===== config.mk =====
export PLATFORM = asap7
export DESIGN_NAME = mem_port_arbiter
export DESIGN_NICKNAME = d
export VERILOG_FILES = /design/src/rtl/mem_port_arbiter_pkg.sv /design/src/rtl/mem_port_arb_tagpipe.sv /design/src/rtl/mem_port_arbiter.sv
export SDC_FILE = /design/constraint.sdc
export NUM_CORES = 1
export LEC_CHECK = 0
export BUFFER_PORTS_ARGS = -buffer_cell BUFx2_ASAP7_75t_R
export CORE_ASPECT_RATIO = 1.2
export CORE_MARGIN = 0.5
export CORE_UTILIZATION = 36
export CORNER = BC
export DETAILED_ROUTE_END_ITERATION = 6
export PLACE_DENSITY = 0.88
export SLEW_MARGIN = 20
export SYNTH_ARGS = -nofsm -noshare
export SYNTH_HDL_FRONTEND = slang
export SYNTH_HIERARCHICAL = 1
export SYNTH_MINIMUM_KEEP_SIZE = 0
export SYNTH_SLANG_ARGS = --single-unit

===== constraint.sdc =====
# times in ps, capacitances in fF
create_clock -name clk -period 500 [get_ports clk]
set_input_delay 100 -clock clk [delete_from_list [all_inputs] [get_ports clk]]
set_output_delay 100 -clock clk [all_outputs]
set_load 2 [all_outputs]

===== src/rtl/mem_port_arbiter_pkg.sv =====
// mem_port_arbiter_pkg
//   Shared definitions for the unified memory port arbiter.
//   - owner_e     : owner tag carried down the response delay line
//                   (OWN_NONE=0, OWN_IF=1, OWN_D=2)
//   - CNT_W       : width of the starvation counter (covers limits up to 15)
//   - word_addr() : byte address -> word-aligned address (low 2 bits cleared)
package mem_port_arbiter_pkg;

  typedef enum logic [1:0] {
    OWN_NONE = 2'd0,
    OWN_IF   = 2'd1,
    OWN_D    = 2'd2
  } owner_e;

  localparam int CNT_W = 4;

  function automatic logic [31:0] word_addr(input logic [31:0] a);
    return a & 32'hFFFF_FFFC;
  endfunction

endpackage


===== src/rtl/mem_port_arb_tagpipe.sv =====
// mem_port_arb_tagpipe
//   DEPTH-stage shift register of owner tags. A tag pushed in the cycle a
//   request is issued appears on o_tail exactly DEPTH cycles later, lining
//   up with the memory read data.
// Ports
//   clk    in  clock
//   rst    in  synchronous reset, active-high; clears every stage to OWN_NONE
//   i_push in  tag entering the line this cycle
//   o_tail out tag leaving the line (registered)
module mem_port_arb_tagpipe
  import mem_port_arbiter_pkg::*;
#(
  parameter int DEPTH = 1
) (
  input  logic   clk,
  input  logic   rst,
  input  owner_e i_push,
  output owner_e o_tail
);

  genvar gi;
  generate
    for (gi = 0; gi < DEPTH; gi++) begin : g_stage
      owner_e r_tag;
      if (gi == 0) begin : g_head
        always_ff @(posedge clk) begin
          if (rst) r_tag <= OWN_NONE;
          else     r_tag <= i_push;
        end
      end else begin : g_shift
        always_ff @(posedge clk) begin
          if (rst) r_tag <= OWN_NONE;
          else     r_tag <= g_stage[gi-1].r_tag;
        end
      end
    end
  endgenerate

  assign o_tail = g_stage[DEPTH-1].r_tag;

endmodule


===== src/rtl/mem_port_arbiter.sv =====
// mem_port_arbiter
//   Shares one synchronous memory port between instruction fetch (IF) and
//   data access (D). At most one request is granted and issued per cycle;
//   read data is routed back to its owner MEM_LATENCY cycles later.
//   Default arbitration: D wins, but after STARVE_LIMIT consecutive D grants
//   with IF waiting, IF is forced through for one grant.
//   Build option MEM_PORT_ARB_RR_EN: strict round-robin on conflict
//   (last-owner flop, reset to D) replaces priority + starvation counter.
// Ports
//   clk, rst                      clock / synchronous active-high reset
//   if_req, if_addr               fetch request and byte address
//   if_gnt                        fetch accepted (combinational)
//   if_rvalid, if_rdata           fetch response
//   d_req, d_addr, d_we, d_wdata  data request (d_we==0 is a read)
//   d_gnt                         data accepted (combinational)
//   d_rvalid, d_rdata             data read response (never for writes)
//   mem_en, mem_addr, mem_we, mem_d  memory command (word address)
//   mem_q                         memory read data, MEM_LATENCY after mem_en
module mem_port_arbiter
  import mem_port_arbiter_pkg::*;
#(
  parameter int MEM_LATENCY  = 1,
  parameter int STARVE_LIMIT = 4
) (
  input  logic        clk,
  input  logic        rst,
  input  logic        if_req,
  input  logic [31:0] if_addr,
  output logic        if_gnt,
  output logic        if_rvalid,
  output logic [31:0] if_rdata,
  input  logic        d_req,
  input  logic [31:0] d_addr,
  input  logic [3:0]  d_we,
  input  logic [31:0] d_wdata,
  output logic        d_gnt,
  output logic        d_rvalid,
  output logic [31:0] d_rdata,
  output logic        mem_en,
  output logic [31:0] mem_addr,
  output logic [3:0]  mem_we,
  output logic [31:0] mem_d,
  input  logic [31:0] mem_q
);

  logic   w_if_pick;
  logic   w_d_pick;
  logic   w_if_gnt;
  logic   w_d_gnt;
  owner_e w_push;
  owner_e w_tail;

`ifdef MEM_PORT_ARB_RR_EN
  owner_e r_last_owner;
  logic   w_conflict;

  // On conflict the side that did not win last time gets the port.
  assign w_conflict = if_req & d_req;
  assign w_if_pick  = w_conflict ? (r_last_owner == OWN_D) : if_req;
  assign w_d_pick   = w_conflict ? (r_last_owner != OWN_D) : d_req;

  always_ff @(posedge clk) begin
    if (rst)           r_last_owner <= OWN_D;
    else if (w_if_gnt) r_last_owner <= OWN_IF;
    else if (w_d_gnt)  r_last_owner <= OWN_D;
  end
`else
  localparam logic [CNT_W-1:0] LIMIT = CNT_W'(STARVE_LIMIT);

  logic [CNT_W-1:0] r_starve_cnt;
  logic             w_force_if;

  // D normally wins (older instruction first); a saturated counter hands
  // one grant to a waiting fetch so IF cannot starve forever.
  assign w_force_if = if_req & (r_starve_cnt == LIMIT);
  assign w_d_pick   = d_req & ~w_force_if;
  assign w_if_pick  = if_req & ~w_d_pick;

  always_ff @(posedge clk) begin
    if (rst)                        r_starve_cnt <= '0;
    else if (!if_req || w_if_gnt)   r_starve_cnt <= '0;
    else if (w_d_gnt && r_starve_cnt != LIMIT)
                                    r_starve_cnt <= r_starve_cnt + 1'b1;
  end
`endif

  // Grants stay combinational but are held off for the whole reset cycle.
  assign w_if_gnt = ~rst & w_if_pick;
  assign w_d_gnt  = ~rst & w_d_pick;
  assign if_gnt   = w_if_gnt;
  assign d_gnt    = w_d_gnt;

  // Memory command mux; everything is zero when idle.
  always_comb begin
    mem_en   = w_if_gnt | w_d_gnt;
    mem_addr = '0;
    mem_we   = '0;
    mem_d    = '0;
    if (w_d_gnt) begin
      mem_addr = word_addr(d_addr);
      mem_we   = d_we;
      mem_d    = (d_we != 4'b0000) ? d_wdata : '0;
    end else if (w_if_gnt) begin
      mem_addr = word_addr(if_addr);
    end
  end

  // Writes produce no response, so they push an empty tag.
  always_comb begin
    w_push = OWN_NONE;
    if (w_if_gnt)                        w_push = OWN_IF;
    else if (w_d_gnt && d_we == 4'b0000) w_push = OWN_D;
  end

  mem_port_arb_tagpipe #(
    .DEPTH (MEM_LATENCY)
  ) u_tagpipe (
    .clk    (clk),
    .rst    (rst),
    .i_push (w_push),
    .o_tail (w_tail)
  );

  assign if_rvalid = (w_tail == OWN_IF);
  assign d_rvalid  = (w_tail == OWN_D);
  assign if_rdata  = if_rvalid ? mem_q : '0;
  assign d_rdata   = d_rvalid  ? mem_q : '0;

endmodule

==> run_results.csv, run 1 <==
group,metric,value,unit
routing,drc_errors,0,
layout,num_antenna_cells,0,
worst_setup_path,cp_max_fo,33,
routing,vias_per_cell,6.152,
worst_setup_path,timing.rr.start,"r_starve_cnt[0]",
worst_setup_path,crit_path_end_kind,"output port",
sta,setup_viol,0,
global_route,grt_pass1_wl,1437,µm
floorplan,core_area,67.36,µm²
clocking,cts.clk_slew.worst_paths,9,ps
yosys,synth_top_area_cell,"AND3x1",
yosys,synth_seq_cells,6,
yosys,synth_cell_types,22,
sta,layout_min_cycle_time,395.2,ps
layout,area_delta_synth_final,76.00,%
clocking,clock-sinks,6,
routing,first_iter_violations,75,
worst_setup_path,required,400,ps
clocking,cts_tree,"done",
floorplan,io_pins,273,
global_route,grt_usage,12.35,%
power,power.leakage,0.03140,µW
worst_setup_path,crit_start,"if_req",
clocking,htree_num_levels,1,
yosys,avgSynthCellArea,0.09341,µm²
yosys,yosysWarningCount,33,
power,ir_drop,0.8006,mV
place,dp_hpwl,752.5,µm
hold_path,hp-start,"r_starve_cnt[0]",
worst_setup_path,critPathMaxStageDelay,43,ps
clocking,numCtsBuffers,3,
place,place_congestion,0.6096,
sta,drv_slew,0,
place,port_buffers,266,
status,status,"complete, no violations",
global_route,grt_max_degree,40,
power,power_density,2541,nW/µm²
sta,worstMarginPinSlew,160.0,ps
clocking,cts_hold_buf,0,
sta,fin_crit_sh,79.04,%
yosys,yosysTopAreaCellShare,43.68,%
clocking,cts_buffer_depth,2,
layout,nFillCells,386,
routing,firstDrtPassIters,4,
floorplan,initial_utilization,37.16,%
sta,fmax,2530,MHz
yosys,syn_inst,268,
sta,setup_tns,0,ps
layout,mostFrequentLayoutCells,"BUFx2, AND3x1, AND2x2",
worst_setup_path,reg2reg_setup_slack,323,ps
yosys,synth_area,25.03,µm²
routing,routed_wl,927,µm
routing,num_vias,3525,
yosys,synth_area_leaders,"AND3x1, AND2x2, OA21x2",
floorplan,dieArea,87.27,µm²
clocking,cts-resized-gates,0,
worst_setup_path,slowest_stage,"BUFx2",
worst_setup_path,path_class,"input pin to output port",
sta,finalHoldViolations,0,
routing,postRouteAntennaNets,0,
clocking,cts_setup_buffers,0,
layout,final_common_cell,"BUFx2",
sta,slew-limit-headroom,50.01,%
sta,skew,1.284,ps
global_route,grt_overflow,0,
clocking,clk_latency,26,ps
floorplan,die_w,8.612,µm
worst_setup_path,start_kind,"input pin",
flow_run,drv_cap,0,
layout,drive_gt1_share,69.82,%
layout,utilization,65.41,%
floorplan,die_y,10.13,µm
worst_setup_path,critPathArrivalTime,295,ps
clocking,root_buffer,"BUFx2",
sta,rsz0062_at_grt,"false",
routing,routedWlPerCell,1.618,µm
hold_path,hold_class,"flop to flop",
global_route,grt_pass1_vias,3384,
worst_setup_path,cpMostUsedCell,"BUFx2",
yosys,seq_area_frac_synth,6.989,%
worst_setup_path,crit_chain,"BUFx2 -> NAND2x1 -> OR4x2 -> BUFx3 -> AND3x1 -> OA21x2 -> BUFx2",
floorplan,rows,33,
layout,final_net_count,645,
==> per-stage QoR <==
| stage | hold slack, ps | std cells | worst slack (ps) | total power [µW] | instance area (µm²) |
|---|---|---|---|---|---|
| global placement | 51.84 | 570 | 113.7 | 97.06 | 43.84 |
| floorplan | 49.28 | 269 | 196.4 | 61.14 | 25.08 |
| finish | 52.69 | 573 | 104.8 | 112.0 | 44.06 |
| global route | 54.79 | 573 | 99.60 | 115.6 | 44.06 |
| CTS | 52.39 | 573 | 112.6 | 111.9 | 44.06 |
| detailed placement | 52.02 | 570 | 112.5 | 97.87 | 43.84 |
==> critical path: cells and delay by family <==
family,cells,cell delay (ps)
AO/OA/AOI/OAI,1,17
buffers and inverters,3,90
AND/OR/NAND/NOR,3,74
==> cell families after synthesis <==
| family | Yosys count | synth area share, % |
|---|---|---|
| AO/OA/AOI/OAI | 33 | 14.04 |
| buffers and inverters | 46 | 13.57 |
| other | 1 | 0.1747 |
| AND/OR/NAND/NOR | 180 | 63.95 |
| XOR/XNOR | 2 | 1.281 |
| flip-flops | 6 | 6.989 |
==> power breakdown <==
part,leakage (µW),internal (µW),switching [µW]
clock network,0.000130,7.95,6.24
registers,0.000987,18.5,0.344
logic,0.0303,45.4,33.5
==> registers in the layout (all words and copies together) (netlist names) <==
signal,flops
u_tagpipe/o_tail,2
r_starve_cnt,4
==> layout make-up <==
class / count / area (µm²) / area share (%)
tie cells: 2 / 0.08748 / 0.1985
flip-flops and latches: 6 / 1.750 / 3.971
inverters: 11 / 0.4957 / 1.125
clock buffers: 3 / 0.2187 / 0.4964
multi-input cells: 215 / 19.84 / 45.04
repair buffers: 270 / 19.74 / 44.80
well taps: 66 / 1.925 / 4.368
==> per-layer routing <==
metal	global-route usage (%)	routed length, µm
M6	0	0
M5	6.341	91
M7	0	0
M3	22.94	396
M2	21.83	268
M4	9.958	170
==> final timing paths <==
check,end,cells after the start
setup / recovery,mem_addr[22],7
hold / removal,r_starve_cnt[0],1
setup reg to reg,r_starve_cnt[2],4
hold reg to reg,r_starve_cnt[0],1
==> synth_stat cells <==
library cell,count
OR4x1,1
AND4x2,1
DFFHQNx1,6
AND4x1,3
AO31x2,1
INVx2,1
BUFx3,4
XNOR2x2,1
NAND2x1,2
OR3x1,2
TIELOx1,1
BUFx6f,4
OAI21x1,1
OA21x2,31
XOR2x2,1
BUFx2,27
AND5x1,1
OR4x2,1
AND3x1,125
INVx1,10
AND2x4,2
AND2x2,42
No activity file was read; power rests on OpenSTA's default activity.
==> run 2: changes to the inputs <==
- ABC_AREA: not set -> 1
- CORE_UTILIZATION: 36 -> 34
- PLACE_DENSITY: 0.88 -> 0.8
- clock period: 500 -> 320 ps (I/O delays scaled with it)
==> run 2 against run 1 <==
Against the previous run: sequential share of layout area fell by 0.65 points; combinational power rose by 84%; final area rose by 20%; count of clock-buffer cells in the layout did not move; worst hold slack got worse by 0.81 ps; critical path type is now flop to output port; highest routed layer unchanged.
==> run_results.csv, run 2 <==
group,metric,value,unit
global_route,grt_usage,10.09,%
yosys,synth_top_area_cell,"NAND3x1",
sta,setup_tns,0,ps
worst_setup_path,ff2ff_path_depth,7,
routing,routed_wl,978,µm
sta,setup_viol,0,
yosys,seq_area_frac_synth,5.512,%
hold_path,hold_class,"input pin to flop",
power,ir_drop,1.109,mV
power,power_density,3736,nW/µm²
power,p_sw,88.54,µW
power,pwr-share-comb,73.5,%
worst_setup_path,slowest_stage,"DFFHQNx1",
hold_path,hp-start,"rst",
worst_setup_path,start_kind,"flop",
yosys,postSynth.asyncResetShare,0,%
worst_setup_path,reg2reg_setup_slack,117,ps
status,status,"complete, no violations",
yosys,yosysTopAreaCellShare,30.32,%
floorplan,die_y,11.58,µm
routing,firstDrtPassIters,2,
routing,routedWlPerCell,1.535,µm
yosys,syn_inst,308,
worst_setup_path,cpMostUsedCell,"NAND2x1",
global_route,grt_pass1_vias,3902,
clocking,clock-sinks,6,
worst_setup_path,timing.rr.end,"r_starve_cnt[1]",
worst_setup_path,crit_chain,"INVx1 -> NAND2x1 -> NOR2x1 -> AOI21x1 -> BUFx3 -> NAND3x1 -> NAND2x1 -> BUFx2",
place,port_buffers,266,
sta,worstMarginPinSlew,87.06,ps
yosys,synth_seq_cells,6,
routing,dr_wl_m4,144,µm
worst_setup_path,crit_path_end_kind,"output port",
global_route,grt_max_degree,41,
floorplan,die_w,9.820,µm
sta,rsz0062_at_grt,"false",
sta,layout_min_cycle_time,289.1,ps
flow_run,drv_cap,0,
place,dp_hpwl,827.7,µm
worst_setup_path,required,256,ps
clocking,cts_hold_buf,0,
sta,finalHoldViolations,0,
layout,num_antenna_cells,0,
sta,skew,1.222,ps
routing,wl_m2,300,µm
routing,first_iter_violations,87,
layout,final_net_count,697,
yosys,synth_cell_types,16,
power,p_clk_share,11.6,%
layout,regArea,1.750,µm²
layout,final_cells,637,
layout,stdcell_area,52.72,µm²
power,p_sw_share,44.95,%
layout,mostFrequentLayoutCells,"BUFx2, NAND2x1, AND3x1",
floorplan,core_area,92.12,µm²
clocking,htree_num_levels,1,
layout,nFillCells,528,
layout,largest_reg_flops,4,
layout,drive_gt1_share,51.88,%
hold_path,min_path_cells,2,
floorplan,dieArea,113.8,µm²
routing,routed-wl-m3,440,µm
global_route,grt_pass1_wl,1568,µm
yosys,synth_most_common_cell,"NAND2x1",
worst_setup_path,path_class,"flop to output port",
layout,final_common_cell,"BUFx2",
sta,fmax,3459,MHz
yosys,synth_area,31.74,µm²
hold_path,min_to,"u_tagpipe/o_tail[0]",
worst_setup_path,cp_max_fo,22,
routing,vias_per_cell,5.890,
yosys,netlist_top_cells_count,"NAND2x1, AND3x1, NAND3x1",
yosys,yosys_most_used_dff,"DFFHQNx1",
clocking,clk_latency,27,ps
power,power.leakage,0.03385,µW
clocking,numCtsBuffers,3,
routing,num_vias,3752,
worst_setup_path,critPathArrivalTime,225,ps
worst_setup_path,timing.rr.start,"r_starve_cnt[2]",
power,sequentialPowerShare,14.9,%
clocking,root_buffer,"BUFx2",
clocking,cts_setup_buffers,0,
floorplan,initial_utilization,34.46,%
power,power,197.0,µW
routing,postRouteAntennaNets,0,
sta,fin_crit_sh,90.34,%
yosys,avgSynthCellArea,0.1031,µm²
clocking,cts-resized-gates,0,
routing,drc_errors,0,
place,place_area,52.50,µm²
power,p_int,108.4,µW
clocking,cts.clk_slew.worst_paths,10,ps
sta,slew-limit-headroom,72.79,%
yosys,synth_area_leaders,"NAND3x1, NAND2x1, AND3x1",
floorplan,io_pins,273,
clocking,cts_buffer_depth,2,
layout,regMostFlops,"r_starve_cnt",
layout,area_delta_synth_final,66.10,%
place,place_inst,634,
layout,multiInputGateArea,26.73,µm²
floorplan,rows,39,
yosys,yosysWarningCount,33,
clocking,cts_tree,"done",
global_route,grt_overflow,0,
worst_setup_path,critPathMaxStageDelay,45,ps
sta,drv_slew,0,
place,place_congestion,0.5980,
==> run 2: logic make-up (layout without fill, tap and decap cells) <==
group	count (synthesis)	in the layout	share of synthesized area [%]
and+or+nand+nor	246	246	82.45
AOI/OAI and AO/OA	2	2	0.7350
buffers and inverters	51	301	10.15
xor gates and xnor gates	2	2	1.011
other	1	2	0.1378
DFF	6	6	5.512
==> run 2: how the worst max path moves through the flow <==
stage | slack (ps) | depth (start not counted) | to | startpoint
after floorplan | 91 | 6 | mem_d[22] | d_we[3]
after global placement | 57 | 7 | mem_addr[11] | if_req
after detailed placement | 55 | 7 | mem_addr[31] | if_req
after CTS | 35 | 8 | mem_addr[31] | r_starve_cnt[2]
after global routing | 21 | 8 | mem_addr[31] | r_starve_cnt[2]
final | 31 | 8 | mem_addr[31] | r_starve_cnt[2]
==> run 2: per-stage QoR <==
step | hold WS (ps) | setup slack (ps) | utilization (%)
CTS | 51.46 | 35.33 | 57.23
global route | 50.78 | 20.88 | 57.23
detailed placement | 56.87 | 54.80 | 57.00
floorplan | 53.42 | 90.78 | -
finish | 51.88 | 30.91 | 57.23
global placement | 55.19 | 57.03 | 57.00
==> run 2: worst max-delay path: cells and delay by family, from the launching register on <==
| kind | cells | cell delay, ps |
|---|---|---|
| DFF | 1 | 45 |
| and+or+nand+nor | 4 | 53 |
| AOI/OAI and AO/OA | 1 | 16 |
| buffers and inverters | 3 | 71 |
==> run 2: cell type report <==
type	instances	share of cell area, %
multi-input cells	250	50.69
repair buffers	280	39.55
well taps	78	4.314
flip-flops and latches	6	3.319
inverters	18	1.549
clock buffers	3	0.4148
tie cells	2	0.1659
==> run 2: power groups by stage <==
stage / clock (µW) / sequential, µW / combinational, µW
after floorplan: 0 / 30.0 / 74.7
after global placement: 0 / 30.0 / 143
after detailed placement: 0 / 30.1 / 145
after CTS: 23.1 / 29.3 / 145
after global routing: 24.4 / 29.3 / 151
final: 22.8 / 29.3 / 145
==> run 2: per-layer routing <==
metal | GRT usage [%] | share of wire, % | up-vias
M7 | 0 | 0 | -
M6 | 0 | 0 | 0
M5 | 4.564 | 9.4 | 0
M4 | 6.707 | 15 | 152
M3 | 19.50 | 45 | 332
M2 | 18.91 | 31 | 1766
M1 | - | - | 1502
==> run 3: changes to the inputs <==
- CORE_UTILIZATION: 34 -> 38
- PLACE_DENSITY: 0.8 -> 0.84
- clock period: 320 -> 318 ps (I/O delays scaled with it)
==> run 3 against run 2 <==
Against the previous run: critical path depth stayed put; critical path type unchanged; sequential share of layout area hardly changed; setup slack better by 0.89 ps; register-to-register slack better by 8 ps.
==> run_results.csv, run 3 (synthesis results as in run 2) <==
group,metric,value,unit
status,status,"complete, no violations",
floorplan,die_y,11.01,µm
worst_setup_path,cp_max_fo,23,
clocking,cts_hold_buf,0,
floorplan,dieArea,102.9,µm²
worst_setup_path,crit_path_end_kind,"output port",
hold_path,hp-start,"rst",
clocking,cts.clk_slew.worst_paths,10,ps
routing,firstDrtPassIters,6,
worst_setup_path,crit_end,"mem_addr[3]",
global_route,grtUsagem4,6.661,%
worst_setup_path,crit_chain,"INVx1 -> NAND2x1 -> NOR2x1 -> AOI21x1 -> BUFx3 -> NAND3x1 -> NAND2x1 -> BUFx2",
floorplan,initial_utilization,39.52,%
worst_setup_path,start_kind,"flop",
floorplan,core_area,80.31,µm²
clocking,numCtsBuffers,3,
layout,area_delta_synth_final,64.90,%
worst_setup_path,timing.rr.start,"r_starve_cnt[2]",
sta,fin_crit_sh,90.00,%
power,p_sw,88.99,µW
clocking,cts-resized-gates,0,
power,p_sw_share,45.08,%
sta,layout_setup_ws,31.81,ps
layout,regMostFlops,"r_starve_cnt",
place,place_congestion,0.5827,
worst_setup_path,reg2reg_setup_slack,124,ps
sta,worstMarginPinSlew,109.8,ps
clocking,cts_setup_buffers,0,
sta,finalHoldViolations,0,
layout,regArea,1.750,µm²
worst_setup_path,path_class,"flop to output port",
routing,routedWlPerCell,1.557,µm
layout,num_antenna_cells,0,
clocking,clock-sinks,6,
worst_setup_path,required,254,ps
power,p_clk_share,11.6,%
sta,layout_min_cycle_time,286.2,ps
layout,mostFrequentLayoutCells,"BUFx2, NAND2x1, AND3x1",
sta,fmax,3494,MHz
sta,setup_tns,0,ps
clocking,clk_latency,27,ps
clocking,root_buffer,"BUFx2",
layout,drive_gt1_share,51.79,%
global_route,grt_overflow,0,
global_route,busiest_layer,"M3",
sta,rsz0062_at_grt,"false",
clocking,cts_tree,"done",
hold_path,hold_class,"input pin to flop",
routing,drc_errors,0,
place,port_buffers,266,
worst_setup_path,critPathArrivalTime,223,ps
power,sequentialPowerShare,15.0,%
sta,skew,1.484,ps
power,pwr-share-comb,73.5,%
clocking,htree_num_levels,1,
global_route,grt_max_degree,41,
flow_run,drv_cap,0,
worst_setup_path,critPathMaxStageDelay,45,ps
power,power_density,3771,nW/µm²
power,p_int,108.4,µW
global_route,grtUsagem3,21.54,%
routing,num_vias,3716,
routing,vias_per_cell,5.898,
sta,slew-limit-headroom,65.68,%
power,power.leakage,0.03365,µW
layout,largest_reg_flops,4,
floorplan,die_w,9.343,µm
global_route,grtUsagem2,20.29,%
layout,stdcell_area,52.34,µm²
clocking,cts_buffer_depth,2,
place,place_area,52.12,µm²
layout,nFillCells,476,
sta,setup_viol,0,
global_route,grt_pass1_vias,3842,
global_route,grt_pass1_wl,1561,µm
floorplan,rows,36,
power,ir_drop,1.097,mV
worst_setup_path,slowest_stage,"DFFHQNx1",
routing,routed_wl,981,µm
routing,postRouteAntennaNets,0,
place,place_ws,54.75,ps
global_route,grt_usage,11.14,%
layout,final_net_count,696,
floorplan,io_pins,273,
sta,drv_slew,0,
routing,first_iter_violations,96,
place,dp_hpwl,837.7,µm
worst_setup_path,cpMostUsedCell,"NAND2x1",
worst_setup_path,timing.rr.end,"r_starve_cnt[1]",
worst_setup_path,crit_start,"r_starve_cnt[2]",
layout,multiInputGateArea,26.73,µm²
layout,final_common_cell,"BUFx2",
worst_setup_path,ff2ff_path_depth,7,
[run 3: power groups by stage]
| stage | Sequential (µW) | Combinational [µW] | Clock (µW) |
|---|---|---|---|
| floorplan | 30.2 | 75.1 | 0 |
| global placement | 30.2 | 143 | 0 |
| detailed placement | 30.3 | 145 | 0 |
| CTS | 29.5 | 146 | 23.1 |
| global route | 29.5 | 151 | 24.5 |
| finish | 29.5 | 145 | 22.8 |
[run 3: area by class of cell]
| type | count | area share, % |
|---|---|---|
| repair buffers | 279 | 39.44 |
| multi-input cells | 250 | 51.06 |
| tie cells | 2 | 0.1671 |
| well taps | 72 | 4.011 |
| inverters | 18 | 1.560 |
| clock buffers | 3 | 0.4178 |
| flip-flops and latches | 6 | 3.343 |
[run 3: critical path: cells and delay by family (launching register included)]
kind / cells / cell delay, ps
buffers and inverters: 3 / 74
flip-flops: 1 / 45
AO/OA/AOI/OAI: 1 / 16
AND/OR/NAND/NOR: 4 / 51
[run 3: per-stage QoR]
step	instances	hold slack (ps)	util, %	total power (µW)
final	630	52.39	65.18	197.4
after global routing	630	52.21	65.18	204.5
after global placement	627	56.13	64.91	173.5
after detailed placement	627	57.35	64.91	175.4
after floorplan	309	53.42	-	105.4
after CTS	630	52.50	65.18	198.1
[run 3: how the worst min path moves through the flow]
stage                                      to  slack (ps)  cells past startpoint
after floorplan               r_starve_cnt[1]          53                      2
after global placement        r_starve_cnt[1]          56                      2
after detailed placement      r_starve_cnt[1]          57                      2
after CTS                 u_tagpipe/o_tail[0]          52                      2
after global routing      u_tagpipe/o_tail[1]          52                      2
final                     u_tagpipe/o_tail[0]          52                      2
[run 3: layer usage]
metal	part of all wire (%)	vias up	routed length [µm]
M7	0	-	0
M6	0	0	0
M5	11	0	107
M4	15	151	149
M3	45	356	443
M2	29	1709	281
M1	-	1500	-
